File: src/rtl/aes_xact_pkg.sv
// Shared types and widths for the AES command responder.
package aes_xact_pkg;

  localparam int KEY_W = 256;
  localparam int BLK_W = 128;

  typedef enum logic [1:0] {
    OP_KEY,
    OP_ENC,
    OP_DEC,
    OP_ILL
  } op_t;

  typedef enum logic [2:0] {
    IDLE,
    KEY_LOAD,
    KEY_WAIT,
    CRYPT_START,
    CRYPT_WAIT,
    RESPOND
  } state_t;

endpackage

File: src/rtl/aes_xact_timer.sv
// Wait-state cycle counter; expired is high on the last permitted wait cycle.
module aes_xact_timer #(
  parameter int TIMEOUT = 64
) (
  input  logic clk,
  input  logic rst,
  input  logic clr,
  input  logic en,
  output logic expired
);

  localparam int W = $clog2(TIMEOUT) + 1;

  logic [W-1:0] count;

  always_ff @(posedge clk) begin
    if (rst || clr) begin
      count <= '0;
    end else if (en && !expired) begin
      count <= count + W'(1);
    end
  end

  assign expired = (count == W'(TIMEOUT - 1));

endmodule

File: src/rtl/aes_cmd_responder.sv
// Sequences host key/encrypt/decrypt commands onto the AES core control ports
// and returns exactly one response per accepted command.
module aes_cmd_responder
  import aes_xact_pkg::*;
#(
  parameter int TIMEOUT = 64,
  parameter int CNT_W   = 16
) (
  input  logic               clk,
  input  logic               resetH,
  input  logic               cmd_valid,
  output logic               cmd_ready,
  input  logic [1:0]         cmd_op,
  input  logic [KEY_W-1:0]   cmd_data,
  output logic               rsp_valid,
  input  logic               rsp_ready,
  output logic [1:0]         rsp_op,
  output logic               rsp_err,
  output logic [BLK_W-1:0]   rsp_data,
  output logic [KEY_W-1:0]   core_key,
  output logic               core_key_load,
  input  logic               core_key_done,
  output logic               core_start,
  output logic               core_decrypt,
  output logic [BLK_W-1:0]   core_data,
  input  logic               core_done,
  input  logic [BLK_W-1:0]   core_result,
  output logic [CNT_W-1:0]   txn_count
);

  state_t state, state_nxt;
  op_t    op_q;
  op_t    op_in;
  logic   key_valid;
  logic   accept;
  logic   tmr_clr, tmr_en, expired;
  logic   err_set, kv_set, kv_clr, res_load;

  assign op_in = op_t'(cmd_op);

  aes_xact_timer #(
    .TIMEOUT (TIMEOUT)
  ) u_timer (
    .clk     (clk),
    .rst     (resetH),
    .clr     (tmr_clr),
    .en      (tmr_en),
    .expired (expired)
  );

  always_ff @(posedge clk) begin
    if (resetH) begin
      state <= IDLE;
    end else begin
      state <= state_nxt;
    end
  end

  always_comb begin
    state_nxt     = state;
    cmd_ready     = 1'b0;
    core_key_load = 1'b0;
    core_start    = 1'b0;
    rsp_valid     = 1'b0;
    tmr_clr       = 1'b0;
    tmr_en        = 1'b0;
    err_set       = 1'b0;
    kv_set        = 1'b0;
    kv_clr        = 1'b0;
    res_load      = 1'b0;
    case (state)
      IDLE: begin
        cmd_ready = 1'b1;
        if (cmd_valid) begin
          case (op_in)
            OP_KEY: state_nxt = KEY_LOAD;
            OP_ENC, OP_DEC: begin
              if (key_valid) begin
                state_nxt = CRYPT_START;
              end else begin
                state_nxt = RESPOND;
                err_set   = 1'b1;
              end
            end
            default: begin
              state_nxt = RESPOND;
              err_set   = 1'b1;
            end
          endcase
        end
      end
      KEY_LOAD: begin
        core_key_load = 1'b1;
        kv_clr        = 1'b1;
        tmr_clr       = 1'b1;
        state_nxt     = KEY_WAIT;
      end
      KEY_WAIT: begin
        tmr_en = 1'b1;
        // A done arriving on the expiry cycle still counts as success.
        if (core_key_done) begin
          kv_set    = 1'b1;
          state_nxt = RESPOND;
        end else if (expired) begin
          err_set   = 1'b1;
          state_nxt = RESPOND;
        end
      end
      CRYPT_START: begin
        core_start = 1'b1;
        tmr_clr    = 1'b1;
        state_nxt  = CRYPT_WAIT;
      end
      CRYPT_WAIT: begin
        tmr_en = 1'b1;
        if (core_done) begin
          res_load  = 1'b1;
          state_nxt = RESPOND;
        end else if (expired) begin
          err_set   = 1'b1;
          state_nxt = RESPOND;
        end
      end
      RESPOND: begin
        rsp_valid = 1'b1;
        if (rsp_ready) begin
          state_nxt = IDLE;
        end
      end
      default: state_nxt = IDLE;
    endcase
    // Reset abandons the command and swallows any pulse due this cycle.
    if (resetH) begin
      cmd_ready     = 1'b0;
      core_key_load = 1'b0;
      core_start    = 1'b0;
      rsp_valid     = 1'b0;
    end
  end

  assign accept       = cmd_valid && cmd_ready;
  assign core_decrypt = core_start && (op_q == OP_DEC);
  assign rsp_op       = op_q;

  always_ff @(posedge clk) begin
    if (resetH) begin
      op_q      <= OP_KEY;
      key_valid <= 1'b0;
      rsp_err   <= 1'b0;
      rsp_data  <= '0;
      core_key  <= '0;
      core_data <= '0;
      txn_count <= '0;
    end else begin
      if (accept) begin
        op_q     <= op_in;
        rsp_err  <= 1'b0;
        rsp_data <= '0;
        if (op_in == OP_KEY) begin
          core_key <= cmd_data;
        end else if (op_in != OP_ILL) begin
          core_data <= cmd_data[BLK_W-1:0];
        end
      end
      if (err_set) begin
        rsp_err <= 1'b1;
      end
      if (kv_clr) begin
        key_valid <= 1'b0;
      end
      if (kv_set) begin
        key_valid <= 1'b1;
      end
      if (res_load) begin
        rsp_data <= core_result;
      end
      if (rsp_valid && rsp_ready) begin
        txn_count <= txn_count + CNT_W'(1);
      end
    end
  end

endmodule

File: config.mk
export PLATFORM = asap7
export DESIGN_NAME = aes_cmd_responder
export DESIGN_NICKNAME = d
export VERILOG_FILES = /design/src/rtl/aes_xact_pkg.sv /design/src/rtl/aes_xact_timer.sv /design/src/rtl/aes_cmd_responder.sv
export SDC_FILE = /design/constraint.sdc
export NUM_CORES = 1
export LEC_CHECK = 0
export BUFFER_PORTS_ARGS = -buffer_cell BUFx2_ASAP7_75t_R
export CORE_AREA = 1 1 30.9 31.1
export CORNER = BC
export CTS_BUF_LIST = BUFx4_ASAP7_75t_R
export DETAILED_ROUTE_END_ITERATION = 8
export DIE_AREA = 0 0 31.9 32.1
export PLACE_DENSITY = 0.65
export SLEW_MARGIN = 20
export SYNTH_ARGS = -nofsm -noshare
export SYNTH_HDL_FRONTEND = slang
export SYNTH_SLANG_ARGS = --single-unit
File: constraint.sdc
# times in ps, capacitances in fF
create_clock -name clk -period 170 [get_ports clk]
set_input_delay 8.5 -clock clk [delete_from_list [all_inputs] [get_ports clk]]
set_output_delay 8.5 -clock clk [all_outputs]
set_load 1 [all_outputs]
==> reports/summary.log, run 1 <==
[pwr] Gate power share 0.338
[pwr] cell-internal power 10.37 mW
[sta] Final Max Tran Viols 0
[clock_tree] clock insertion delay at the later pin of the skew report 83 ps
[worst_setup_path] Critical Path End Type flip-flop
[pwr] leakage dissipation 390.5 nW
[yosys] number of synthesized register bits 542
[route] final routed wirelength across all metal layers 13.46 mm
[sta] Max-Slew Margin vs Limit 0.4889
[sta] worst clock skew on the final layout 6.844 ps
[route] M2 WL 3.986 mm
[yosys] most instantiated cells after synthesis INVx1, DFFHQNx1, NAND2x1
[yosys] Synthesized Nets 2963
[floorplan] starting density of the core 0.3676
[global_route] pin count of the biggest net entering global routing 87
[clock_tree] clock tree from TritonCTS built
[floorplan] Chip Width 31.90 um
[global_route] remaining global-route overflow 0
[worst_setup_path] crit path max fanout 13
[pwr] Clk network pwr share 0.251
[worst_hold_path] Endpoint, Worst Hold rsp_data[118]
[floorplan] die area 0.001024 mm^2
[route] Post-DRT Antenna Nets 0
[pwr] relative contribution of sequential cells to total power 0.410
[placement] IO Port Bufs 927
[global_route] global-route total usage across every layer 0.1205
[worst_setup_path] data arrival at the endpoint of the critical path 305 ps
[finish] number of nets at the end of the flow 5764
[yosys] Yosys top cell area share 0.4803
[worst_setup_path] CP startpoint kind flip-flop
[worst_setup_path] worst-case register-to-register setup slack -62 ps
[floorplan] number of primary I/O pins 928
[yosys] instance count of the mapped netlist 2571
[yosys] post-synth cell types 33
[finish] fraction of layout instances using a drive strength above 1 0.6568
[worst_setup_path] Data required, critical path 243 ps
[placement] Placer Congestion 0.5964
[global_route] number of global-route vias before repair 28570
[yosys] Avg Synthesized Cell Area 0.1280 um^2
[finish] layout overhead on the synthesized area 72.99%
[sta] setup slack after layout -61.50 ps
[pwr] overall power consumption 14.89 mW
[route] total number of vias 37370
[yosys] most instantiated library cell after synthesis INVx1
[outcome] outcome finished, violations left
[clock_tree] total number of clock tree sinks 542
[placement] Worst Setup Slack post-DPL -50.52 ps
[route] router iterations before antenna repair 4
[clock_tree] Clock transition at path regs 14 ps
[sta] number of endpoints failing setup at the final stage 548
[yosys] summed instance area of the synthesized netlist 329.0 um^2
[worst_setup_path] worst setup path startpoint state[1]
[pwr] Max VDD drop 0.007532 V
[pwr] cell area power density 26160 mW/mm^2
[placement] placed cell area 411.3 um^2
[route] number of remaining DRC errors 0
[clock_tree] Max clock buf depth 3
[outcome] violations in the final reports negative hold slack, negative setup slack
[yosys] asr flop ratio synth 0
[worst_setup_path] logic depth of the worst register-to-register path 10
[job] maxcap violations 0
[pwr] net switching share of the total power 0.3036
[route] routed wire length per instance 2.360 um
[worst_hold_path] Worst Hold Class input port to flip-flop
[yosys] count of yosys warnings during synthesis 1
[finish] fill cell count 3409
[yosys] dominant synthesized flop cell DFFHQNx1
[route] routed vias/inst 6.553
[pwr] net switching component of the power 4.520 mW
[route] wire length on M3 6.542 mm
[route] amount of wire on M4 after detailed routing 2.251 mm
[floorplan] die extent in y 32.10 um
[sta] slew of the pin with the lowest slew margin 163.5 ps
[placement] HPWL after DPL 7.578 mm
[global_route] global-route wire length before repair 15.71 mm
[floorplan] std cell rows 111
[clock_tree] number of buffers created by CTS 95
[worst_hold_path] Min-Delay Path Depth 5
[finish] final std cell area, no fill 569.2 um^2
[sta] final hold viol count 182
[sta] Min Hold Slack -32.70 ps
[worst_setup_path] kind of critical path flip-flop to flip-flop
[clock_tree] CTS Root Buffer Type BUFx4
[yosys] sequential-to-total area share from yosys stat 0.4803
[sta] unrepaired setup endpoints after global routing true
[route] initial DRC count 821
[yosys] Area contributors post-synth DFFHQNx1, OA211x2, NAND2x1
[clock_tree] level count of the clock H-tree 3
[worst_hold_path] Min-Delay Startpoint core_result[118]
[worst_setup_path] worst reg2reg path startpoint state[1]
[sta] Max Freq 4.320 GHz
[floorplan] Core Box Area 895.0 um^2
[worst_setup_path] worst reg2reg endpoint core_key[16]
[sta] final period demand of the worst path 231.5 ps
[yosys] leading area contributor after synthesis DFFHQNx1
[finish] antenna diode count 0
[sta] Period Utilization, post-route 1.362
power by group through the flow:
stage	clock network (mW)	logic, mW	registers, mW
global route	3.91	5.19	6.13
floorplan	0	2.43	6.21
detailed placement	0	3.64	6.24
CTS	3.71	4.26	6.08
finish	3.74	5.03	6.11
global placement	0	3.63	6.24
per-stage QoR:
stage,cells,setup TNS (ps),utilization
CTS,4713,-20955,0.5504
global placement,3741,-18453,0.4596
global route,5703,-27155,0.6360
finish,5703,-23662,0.6360
floorplan,2571,-7505,-
detailed placement,3741,-18831,0.4596
critical path, stage by stage, from the launching register on:
cell	delay (ps)
DFFHQNx2	44
BUFx3	17
NAND3x2	8
OR5x2	36
BUFx12f	17
BUFx3	16
BUFx6f	12
BUFx4f	17
BUFx12f	17
NAND2x1	11
OA211x2	21
layout make-up:
cell class	count	area (um^2)	share of cell area
repair buffers	2899	229.5	0.4032
inverters	545	23.95	0.04209
flip-flops and latches	542	158.1	0.2777
clock inverters	17	1.137	0.001998
multi-input cells	1289	134.8	0.2369
clock buffers	133	13.57	0.02385
well taps	278	8.106	0.01424
kinds of logic (layout without fill, tap and decap cells):
| family | Yosys count | after routing | synth area share |
|---|---|---|---|
| buffers and inverters | 740 | 3594 | 0.1246 |
| and+or+nand+nor | 729 | 729 | 0.1970 |
| AOI/OAI and AO/OA | 554 | 554 | 0.1952 |
| DFF | 542 | 542 | 0.4803 |
| xor gates and xnor gates | 5 | 5 | 0.002437 |
| adders and majority gates | 1 | 1 | 0.0003988 |
worst max-delay path by stage:
stage                          endpoint  slack [ps]  cells after the start
after global placement     core_key[10]         -47                      6
final                      core_key[16]         -62                     10
after detailed placement   core_key[79]         -51                      6
after CTS                  core_decrypt         -69                      6
after floorplan           core_key[100]         -17                      8
after global routing       core_decrypt         -75                      6
routing by layer:
metal / vias to the layer above / share of wire / track usage
M6: 0 / 0.00030 / 0
M5: 6 / 0.050 / 0.04366
M1: 13810 / - / -
M7: - / 0 / 0
M4: 721 / 0.17 / 0.07034
M3: 3723 / 0.49 / 0.2283
M2: 19110 / 0.30 / 0.2530
cell usage in the layout (no fill, tap or decap), types with 4 or more instances in the layout:
cell type / count
OR4x1: 5
BUFx6f: 71
OA21x2: 10
AND5x1: 7
OR2x2: 7
NAND2x1: 432
AOI21x1: 130
OR3x1: 142
NOR2x1: 10
BUFx4: 148
INVx2: 13
AO21x1: 14
OR5x1: 5
AND4x1: 5
AND3x1: 19
AND2x2: 6
BUFx24: 4
INVx3: 4
BUFx2: 2666
OA211x2: 391
BUFx4f: 11
NAND2x2: 82
DFFHQNx1: 540
BUFx3: 83
INVx1: 541
OAI21x1: 4
BUFx12f: 47
XNOR2x2: 4
flip-flops by register name, summed over array words and instances, names as in the netlist:
| name | count |
|---|---|
| core_key | 256 |
| core_data | 128 |
| state | 3 |
| rsp_op | 2 |
| rsp_err | 1 |
| key_valid | 1 |
| rsp_data | 128 |
| txn_count | 16 |
| u_timer.count | 7 |
timing repair:
action | CTS | global route
hold buffers | 789 | 954
endpoints found under the setup margin | 567 | 659
cloned | 16 | 18
pin swaps | 2 | 3
hold endpoints to repair | 536 | 451
gates resized for setup | 104 | 61
setup buffers | 17 | 19
Note: power is estimated with default switching activity, not from simulation.
==> run 2: changes to the inputs <==
--- a/config.mk
+++ b/config.mk
@@ -6,12 +6,12 @@
 export NUM_CORES = 1
 export LEC_CHECK = 0
 export BUFFER_PORTS_ARGS = -buffer_cell BUFx2_ASAP7_75t_R
-export CORE_AREA = 1 1 30.9 31.1
+export CORE_AREA = 1 1 30.6 30.8
 export CORNER = BC
 export CTS_BUF_LIST = BUFx4_ASAP7_75t_R
 export DETAILED_ROUTE_END_ITERATION = 8
-export DIE_AREA = 0 0 31.9 32.1
-export PLACE_DENSITY = 0.65
+export DIE_AREA = 0 0 31.6 31.8
+export PLACE_DENSITY = 0.64
 export SLEW_MARGIN = 20
 export SYNTH_ARGS = -nofsm -noshare
 export SYNTH_HDL_FRONTEND = slang
==> constraint.sdc (replaced) <==
# times in ps, capacitances in fF
create_clock -name clk -period 260 [get_ports clk]
set_input_delay 13 -clock clk [delete_from_list [all_inputs] [get_ports clk]]
set_output_delay 13 -clock clk [all_outputs]
set_load 1 [all_outputs]
==> reports/summary.log, run 2 (same netlist as run 1, synthesis figures left out) <==
[outcome] outcome finished, violations left
[outcome] violations in the final reports negative hold slack, negative setup slack
[sta] Max Freq 3.523 GHz [-18%]
[worst_hold_path] Min-Delay Startpoint cmd_data[176]
[global_route] pin count of the biggest net entering global routing 99 [+14%]
[route] routed vias/inst 6.340 [-3.2%]
[clock_tree] number of buffers created by CTS 97 [+2.1%]
[route] number of remaining DRC errors 0 [unchanged]
[floorplan] die area 0.001005 mm^2 [-1.9%]
[sta] number of endpoints failing setup at the final stage 44 [-92%]
[job] maxcap violations 0 [unchanged]
[worst_setup_path] buffer and inverter count on the worst path 4 [-2]
[floorplan] std cell rows 110 [-0.90%]
[sta] Max-Slew Margin vs Limit 0.3040 [-0.1849]
[clock_tree] Max clock buf depth 3 [unchanged]
[worst_setup_path] cell class contributing the biggest share of worst-path delay simple AND/OR/NAND/NOR gates
[sta] final period demand of the worst path 283.8 ps [+52.34 ps]
[pwr] leakage dissipation 349.4 nW [-11%]
[route] initial DRC count 747 [-9.0%]
[worst_setup_path] max incr delay on CP 46 ps [+3 ps]
[clock_tree] Clock transition at path regs 14 ps [about the same]
[finish] most used cells in the layout excluding fill and tap cells BUFx2, DFFHQNx1, INVx1
[route] routed wire length per instance 2.185 um [-7.4%]
[global_route] global-route total usage across every layer 0.1219 [+0.001378]
[placement] placed cell area 395.5 um^2 [-3.8%]
[pwr] Max VDD drop 0.006007 V [-20%]
[worst_setup_path] critical path's slowest cell OR5x2
[route] amount of wire on M4 after detailed routing 1.963 mm [-13%]
[route] router iterations before antenna repair 4 [unchanged]
[worst_setup_path] CP startpoint kind flip-flop
[finish] fill cell count 3812 [+12%]
[route] highest routed metal layer M6
[route] total number of vias 34810 [-6.9%]
[worst_setup_path] Data required, critical path 334 ps [+91 ps]
[finish] number of flip-flops under the largest register name 256 [unchanged]
[floorplan] die extent in y 31.80 um [-0.93%]
[finish] register with the most flip-flops core_key
[placement] IO Port Bufs 927 [unchanged]
[finish] post-route non-filler standard cell count 5490 [-3.7%]
[clock_tree] level count of the clock H-tree 3 [unchanged]
[sta] final hold viol count 254 [+40%]
[sta] slew of the pin with the lowest slew margin 222.7 ps [+59.18 ps]
[finish] antenna diode count 0 [unchanged]
[floorplan] Core Box Area 877.3 um^2 [-2.0%]
[worst_setup_path] crit path max fanout 90 [+77]
[worst_setup_path] Critical Path End Type flip-flop
[finish] number of nets at the end of the flow 5539 [-3.9%]
[worst_setup_path] cell-by-cell listing of the critical path BUFx3 -> NAND3x2 -> OR5x2 -> BUFx6f -> BUFx24 -> NAND2x1 -> OA211x2 -> BUFx2
[clock_tree] clock tree from TritonCTS built
[global_route] remaining global-route overflow 0 [unchanged]
[clock_tree] total number of clock tree sinks 542 [unchanged]
[sta] setup slack after layout -23.84 ps [+37.66 ps]
[placement] HPWL after DPL 7.312 mm [-3.5%]
[pwr] cell area power density 17820 mW/mm^2 [-32%]
[worst_hold_path] Worst Hold Class input port to flip-flop
[floorplan] Chip Width 31.60 um [-0.94%]
[worst_setup_path] worst reg2reg path startpoint state[1]
[worst_setup_path] kind of critical path flip-flop to flip-flop
[worst_setup_path] worst reg2reg endpoint core_key[155]
[finish] end-of-flow core utilization 0.6099 [-0.02612]
[placement] Placer Congestion 0.5930 [-0.57%]
[finish] final std cell area, no fill 535.0 um^2 [-6.0%]
[placement] total instance count after detailed placement 3637 [-2.8%]
[finish] largest registers in the final layout core_key: 256 flops, core_data: 128 flops, rsp_data: 128 flops
[route] Post-DRT Antenna Nets 0 [unchanged]
[global_route] global-route wire length before repair 15.49 mm [-1.4%]
[route] M2 WL 3.801 mm [-4.6%]
[floorplan] starting density of the core 0.3751 [+0.007411]
[sta] Final Max Tran Viols 0 [unchanged]
[clock_tree] CTS Root Buffer Type BUFx4
[finish] layout overhead on the synthesized area 62.61%
[route] final routed wirelength across all metal layers 12.00 mm [-11%]
[finish] commonest non-fill, non-tap cell in the layout BUFx2
[route] wire length on M3 5.630 mm [-14%]
[worst_setup_path] worst-case register-to-register setup slack -24 ps [+38 ps]
[finish] fraction of layout instances using a drive strength above 1 0.6268 [-0.03000]
[clock_tree] clock insertion delay at the later pin of the skew report 85 ps [+3 ps]
[sta] Min Hold Slack -27.77 ps [+4.932 ps]
[sta] Period Utilization, post-route 1.092 [-0.2701]
[sta] worst clock skew on the final layout 7.568 ps [+0.7237 ps]
[sta] sum of negative setup slack -394.4 ps [+23268 ps]
[floorplan] number of primary I/O pins 928 [unchanged]
[worst_setup_path] data arrival at the endpoint of the critical path 358 ps [+53 ps]
[global_route] number of global-route vias before repair 28000 [-2.0%]
[worst_hold_path] Min-Delay Path Depth 4 [-1]
[worst_setup_path] logic depth of the worst register-to-register path 8 [-2]
[worst_hold_path] Endpoint, Worst Hold core_key[176]
run 2: metrics by stage:
step	power [mW]	hold WS [ps]	setup slack (ps)
3_3_place_gp	6.211	30.70	31.03
2_1_floorplan	5.563	16.58	65.13
5_1_grt	9.788	-37.67	-7.265
6_report	9.534	-27.77	-23.84
4_1_cts	9.080	-60.07	3.604
3_5_place_dp	6.211	30.45	26.03
run 2: final cells by class:
class	count	area [um^2]	area share
clock buffers	142	14.49	0.02709
clock inverters	24	1.866	0.003488
well taps	276	8.048	0.01504
repair buffers	2672	198.6	0.3712
multi-input cells	1289	130.1	0.2431
flip-flops and latches	542	158.0	0.2954
inverters	545	23.91	0.04469
run 2: worst max-delay path by stage:
stage                    end  slack, ps  cells after the start     start
2_1_floorplan  core_key[248]         65                      7  state[0]
3_3_place_gp   core_key[198]         31                      5  state[2]
3_5_place_dp   core_key[168]         26                      5  state[2]
4_1_cts         core_decrypt          4                      5  state[0]
5_1_grt        core_key[203]         -7                      8  state[1]
6_report       core_key[155]        -24                      8  state[1]
run 2: report_power, final:
group | total, mW | switching (mW) | internal [mW]
logic | 2.99 | 1.37 | 1.61
registers | 3.97 | 0.231 | 3.74
clock network | 2.58 | 1.25 | 1.32
total | 9.53 | 2.86 | 6.68
run 2: repair_timing:
action,CTS,global route
hold endpoints to repair,537,514
pin swaps,0,2
gates resized for setup,1,2
hold buffers,762,917
setup endpoints to repair,1,54
setup buffers,2,6
run 2: worst reg2reg max path, delay by kind of cell, from the launching register on:
family | cells | stage delay (ps)
flops | 1 | 42
buf+inv | 4 | 76
simple gates | 3 | 135
compound gates | 1 | 23
run 2: layer usage:
| metal | up-vias | track usage |
|---|---|---|
| M1 | 13370 | - |
| M2 | 17780 | 0.2521 |
| M3 | 3033 | 0.2267 |
| M4 | 612 | 0.07978 |
| M5 | 11 | 0.04430 |
| M6 | 0 | 0 |
| M7 | - | 0 |
==> run 3: changes to the inputs <==
--- a/config.mk
+++ b/config.mk
@@ -12,6 +12,7 @@
 export DETAILED_ROUTE_END_ITERATION = 8
 export DIE_AREA = 0 0 31.6 31.8
 export PLACE_DENSITY = 0.64
+export RECOVER_POWER = 100
 export SLEW_MARGIN = 20
 export SYNTH_ARGS = -nofsm -noshare
 export SYNTH_HDL_FRONTEND = slang
==> reports/summary.log, run 3 (same netlist as run 1, synthesis figures left out) <==
[placement] total instance count after detailed placement 3637 [unchanged]
[finish] multi-input gate area in the final layout 130.0 um^2 [about the same]
[worst_setup_path] CP startpoint kind flip-flop
[worst_setup_path] number of cells on the critical path 8 [unchanged]
[pwr] leakage dissipation 347.2 nW [-0.62%]
[finish] number of nets at the end of the flow 5539 [unchanged]
[route] total number of vias 34840 [+0.078%]
[worst_setup_path] cell class contributing the biggest share of worst-path delay simple AND/OR/NAND/NOR gates
[global_route] remaining global-route overflow 0 [unchanged]
[worst_setup_path] Critical Path End Type flip-flop
[worst_setup_path] worst reg2reg path startpoint state[1]
[finish] antenna diode count 0 [unchanged]
[worst_setup_path] data arrival at the endpoint of the critical path 353 ps [-5 ps]
[global_route] number of global-route vias before repair 28000 [unchanged]
[sta] final period demand of the worst path 278.9 ps [-4.964 ps]
[outcome] outcome finished, violations left
[placement] IO Port Bufs 927 [unchanged]
[clock_tree] CTS Root Buffer Type BUFx4
[floorplan] Core Box Area 877.3 um^2 [unchanged]
[clock_tree] level count of the clock H-tree 3 [unchanged]
[worst_setup_path] worst setup path startpoint state[1]
[clock_tree] Max clock buf depth 3 [unchanged]
[finish] fill cell count 3815 [+0.079%]
[global_route] pin count of the biggest net entering global routing 99 [unchanged]
[worst_setup_path] cell-by-cell listing of the critical path BUFx2 -> NAND3x2 -> OR5x2 -> BUFx6f -> BUFx24 -> NAND2x1 -> OA211x2 -> BUFx2
[route] final routed wirelength across all metal layers 11.99 mm [about the same]
[pwr] Max VDD drop 0.005996 V [-0.19%]
[worst_setup_path] crit path max fanout 90 [unchanged]
[finish] FF+latch area 158.0 um^2 [unchanged]
[global_route] global-route wire length before repair 15.49 mm [unchanged]
[finish] most used cells in the layout excluding fill and tap cells BUFx2, DFFHQNx1, INVx1
[worst_setup_path] capturing element of the worst setup path core_key[155]
[sta] final hold viol count 254 [unchanged]
[sta] Min Hold Slack -27.26 ps [+0.5142 ps]
[job] maxcap violations 0 [unchanged]
[floorplan] Chip Width 31.60 um [unchanged]
[route] Post-DRT Antenna Nets 0 [unchanged]
[sta] Max Freq 3.586 GHz [+1.8%]
[sta] Period Utilization, post-route 1.073 [-0.01909]
[worst_setup_path] Critical Path Most Common Cell BUFx2
[clock_tree] clock insertion delay at the later pin of the skew report 85 ps [about the same]
[floorplan] die area 0.001005 mm^2 [unchanged]
[sta] Max-Slew Margin vs Limit 0.2757 [-0.02827]
[placement] HPWL after DPL 7.312 mm [unchanged]
[clock_tree] clock tree from TritonCTS built
[finish] layout overhead on the synthesized area 62.37%
[finish] post-route non-filler standard cell count 5490 [unchanged]
[sta] number of endpoints failing setup at the final stage 33 [-25%]
[worst_hold_path] Worst Hold Class input port to flip-flop
[pwr] cell area power density 17830 mW/mm^2 [about the same]
[placement] Placer Congestion 0.5930 [unchanged]
[sta] slew of the pin with the lowest slew margin 231.8 ps [+9.046 ps]
[route] routed vias/inst 6.345 [about the same]
[outcome] violations in the final reports negative hold slack, negative setup slack
[clock_tree] total number of clock tree sinks 542 [unchanged]
[floorplan] die extent in y 31.80 um [unchanged]
[global_route] global-route total usage across every layer 0.1219 [unchanged]
[worst_setup_path] worst reg2reg endpoint core_key[155]
[worst_setup_path] logic depth of the worst register-to-register path 8 [unchanged]
[finish] register with the most flip-flops core_key
[sta] setup slack after layout -18.87 ps [+4.964 ps]
[route] router iterations before antenna repair 6 [+2]
[finish] fraction of layout instances using a drive strength above 1 0.6266 [about the same]
[clock_tree] number of buffers created by CTS 97 [unchanged]
[route] number of remaining DRC errors 0 [unchanged]
[finish] commonest non-fill, non-tap cell in the layout BUFx2
[worst_setup_path] buffer and inverter count on the worst path 4 [unchanged]
[route] routed wire length per instance 2.184 um [about the same]
[worst_setup_path] kind of critical path flip-flop to flip-flop
[worst_setup_path] worst-case register-to-register setup slack -19 ps [+5 ps]
[clock_tree] Clock transition at path regs 14 ps [about the same]
[finish] largest registers in the final layout core_key: 256 flops, core_data: 128 flops, rsp_data: 128 flops
[worst_setup_path] max incr delay on CP 44 ps [-3 ps]
[floorplan] number of primary I/O pins 928 [unchanged]
[placement] Worst Setup Slack post-DPL 26.03 ps [unchanged]
[worst_hold_path] Min-Delay Startpoint cmd_data[176]
[sta] worst clock skew on the final layout 7.077 ps [-0.4907 ps]
[sta] sum of negative setup slack -200.3 ps [+194.1 ps]
[finish] number of flip-flops under the largest register name 256 [unchanged]
[floorplan] starting density of the core 0.3751 [unchanged]
[worst_setup_path] critical path's slowest cell OR5x2
[floorplan] std cell rows 110 [unchanged]
[worst_setup_path] Data required, critical path 334 ps [about the same]
[route] initial DRC count 779 [+4.3%]
[sta] Final Max Tran Viols 0 [unchanged]
run 3: cell count changes in the layout (fill, tap and decap cells not counted):
cell	previous run	this run
BUFx24	3	2
AND3x2	1	0
BUFx6f	30	27
BUFx3	32	18
BUFx2	2605	2623
AND3x1	19	20
run 3: how the worst min path moves through the flow:
stage	to	slack [ps]	depth (start not counted)
detailed placement	state[1]	30	2
floorplan	rsp_op[0]	17	1
CTS	core_key[218]	-60	2
global placement	state[1]	31	2
global route	core_key[180]	-38	4
finish	core_key[176]	-27	4
run 3: tightest hold or removal path: stages:
cell     delay [ps]
BUFx2            11
BUFx2            12
BUFx2            12
OA211x2          21
run 3: stage by stage:
stage	area, um^2	util	total power, mW
floorplan	329.0	-	5.563
global placement	395.5	0.4508	6.211
detailed placement	395.5	0.4508	6.211
CTS	467.6	0.5330	9.080
global route	534.2	0.6090	9.781
finish	534.2	0.6090	9.527
run 3: timing repair:
item / CTS / global route
pin swaps: 0 / 2
gates resized for setup: 1 / 2
hold buffers: 762 / 917
hold endpoints to repair: 537 / 514
setup buffers: 2 / 6
setup endpoints to repair: 1 / 54
run 3: where the power goes:
group | total, mW | switching (mW) | internal (mW)
clock | 2.58 | 1.25 | 1.32
sequential | 3.97 | 0.231 | 3.74
combinational | 2.98 | 1.37 | 1.61
total | 9.53 | 2.86 | 6.67
run 3: routing by layer:
layer / global-route usage / wire, um / up-vias
M3: 0.2267 / 5636 / 2990
M2: 0.2521 / 3821 / 17850
M5: 0.04430 / 599 / 6
M4: 0.07978 / 1931 / 612
M6: 0 / 0 / 0
M7: 0 / 0 / -
M1: - / - / 13370
run 3: cell type report:
cell class	count	area share
clock buffer	142	0.02713
clock inverter	24	0.003493
inverter	545	0.04476
multi-input combinational	1289	0.2434
sequential	542	0.2958
tap	276	0.01507
timing repair buffer	2672	0.3703
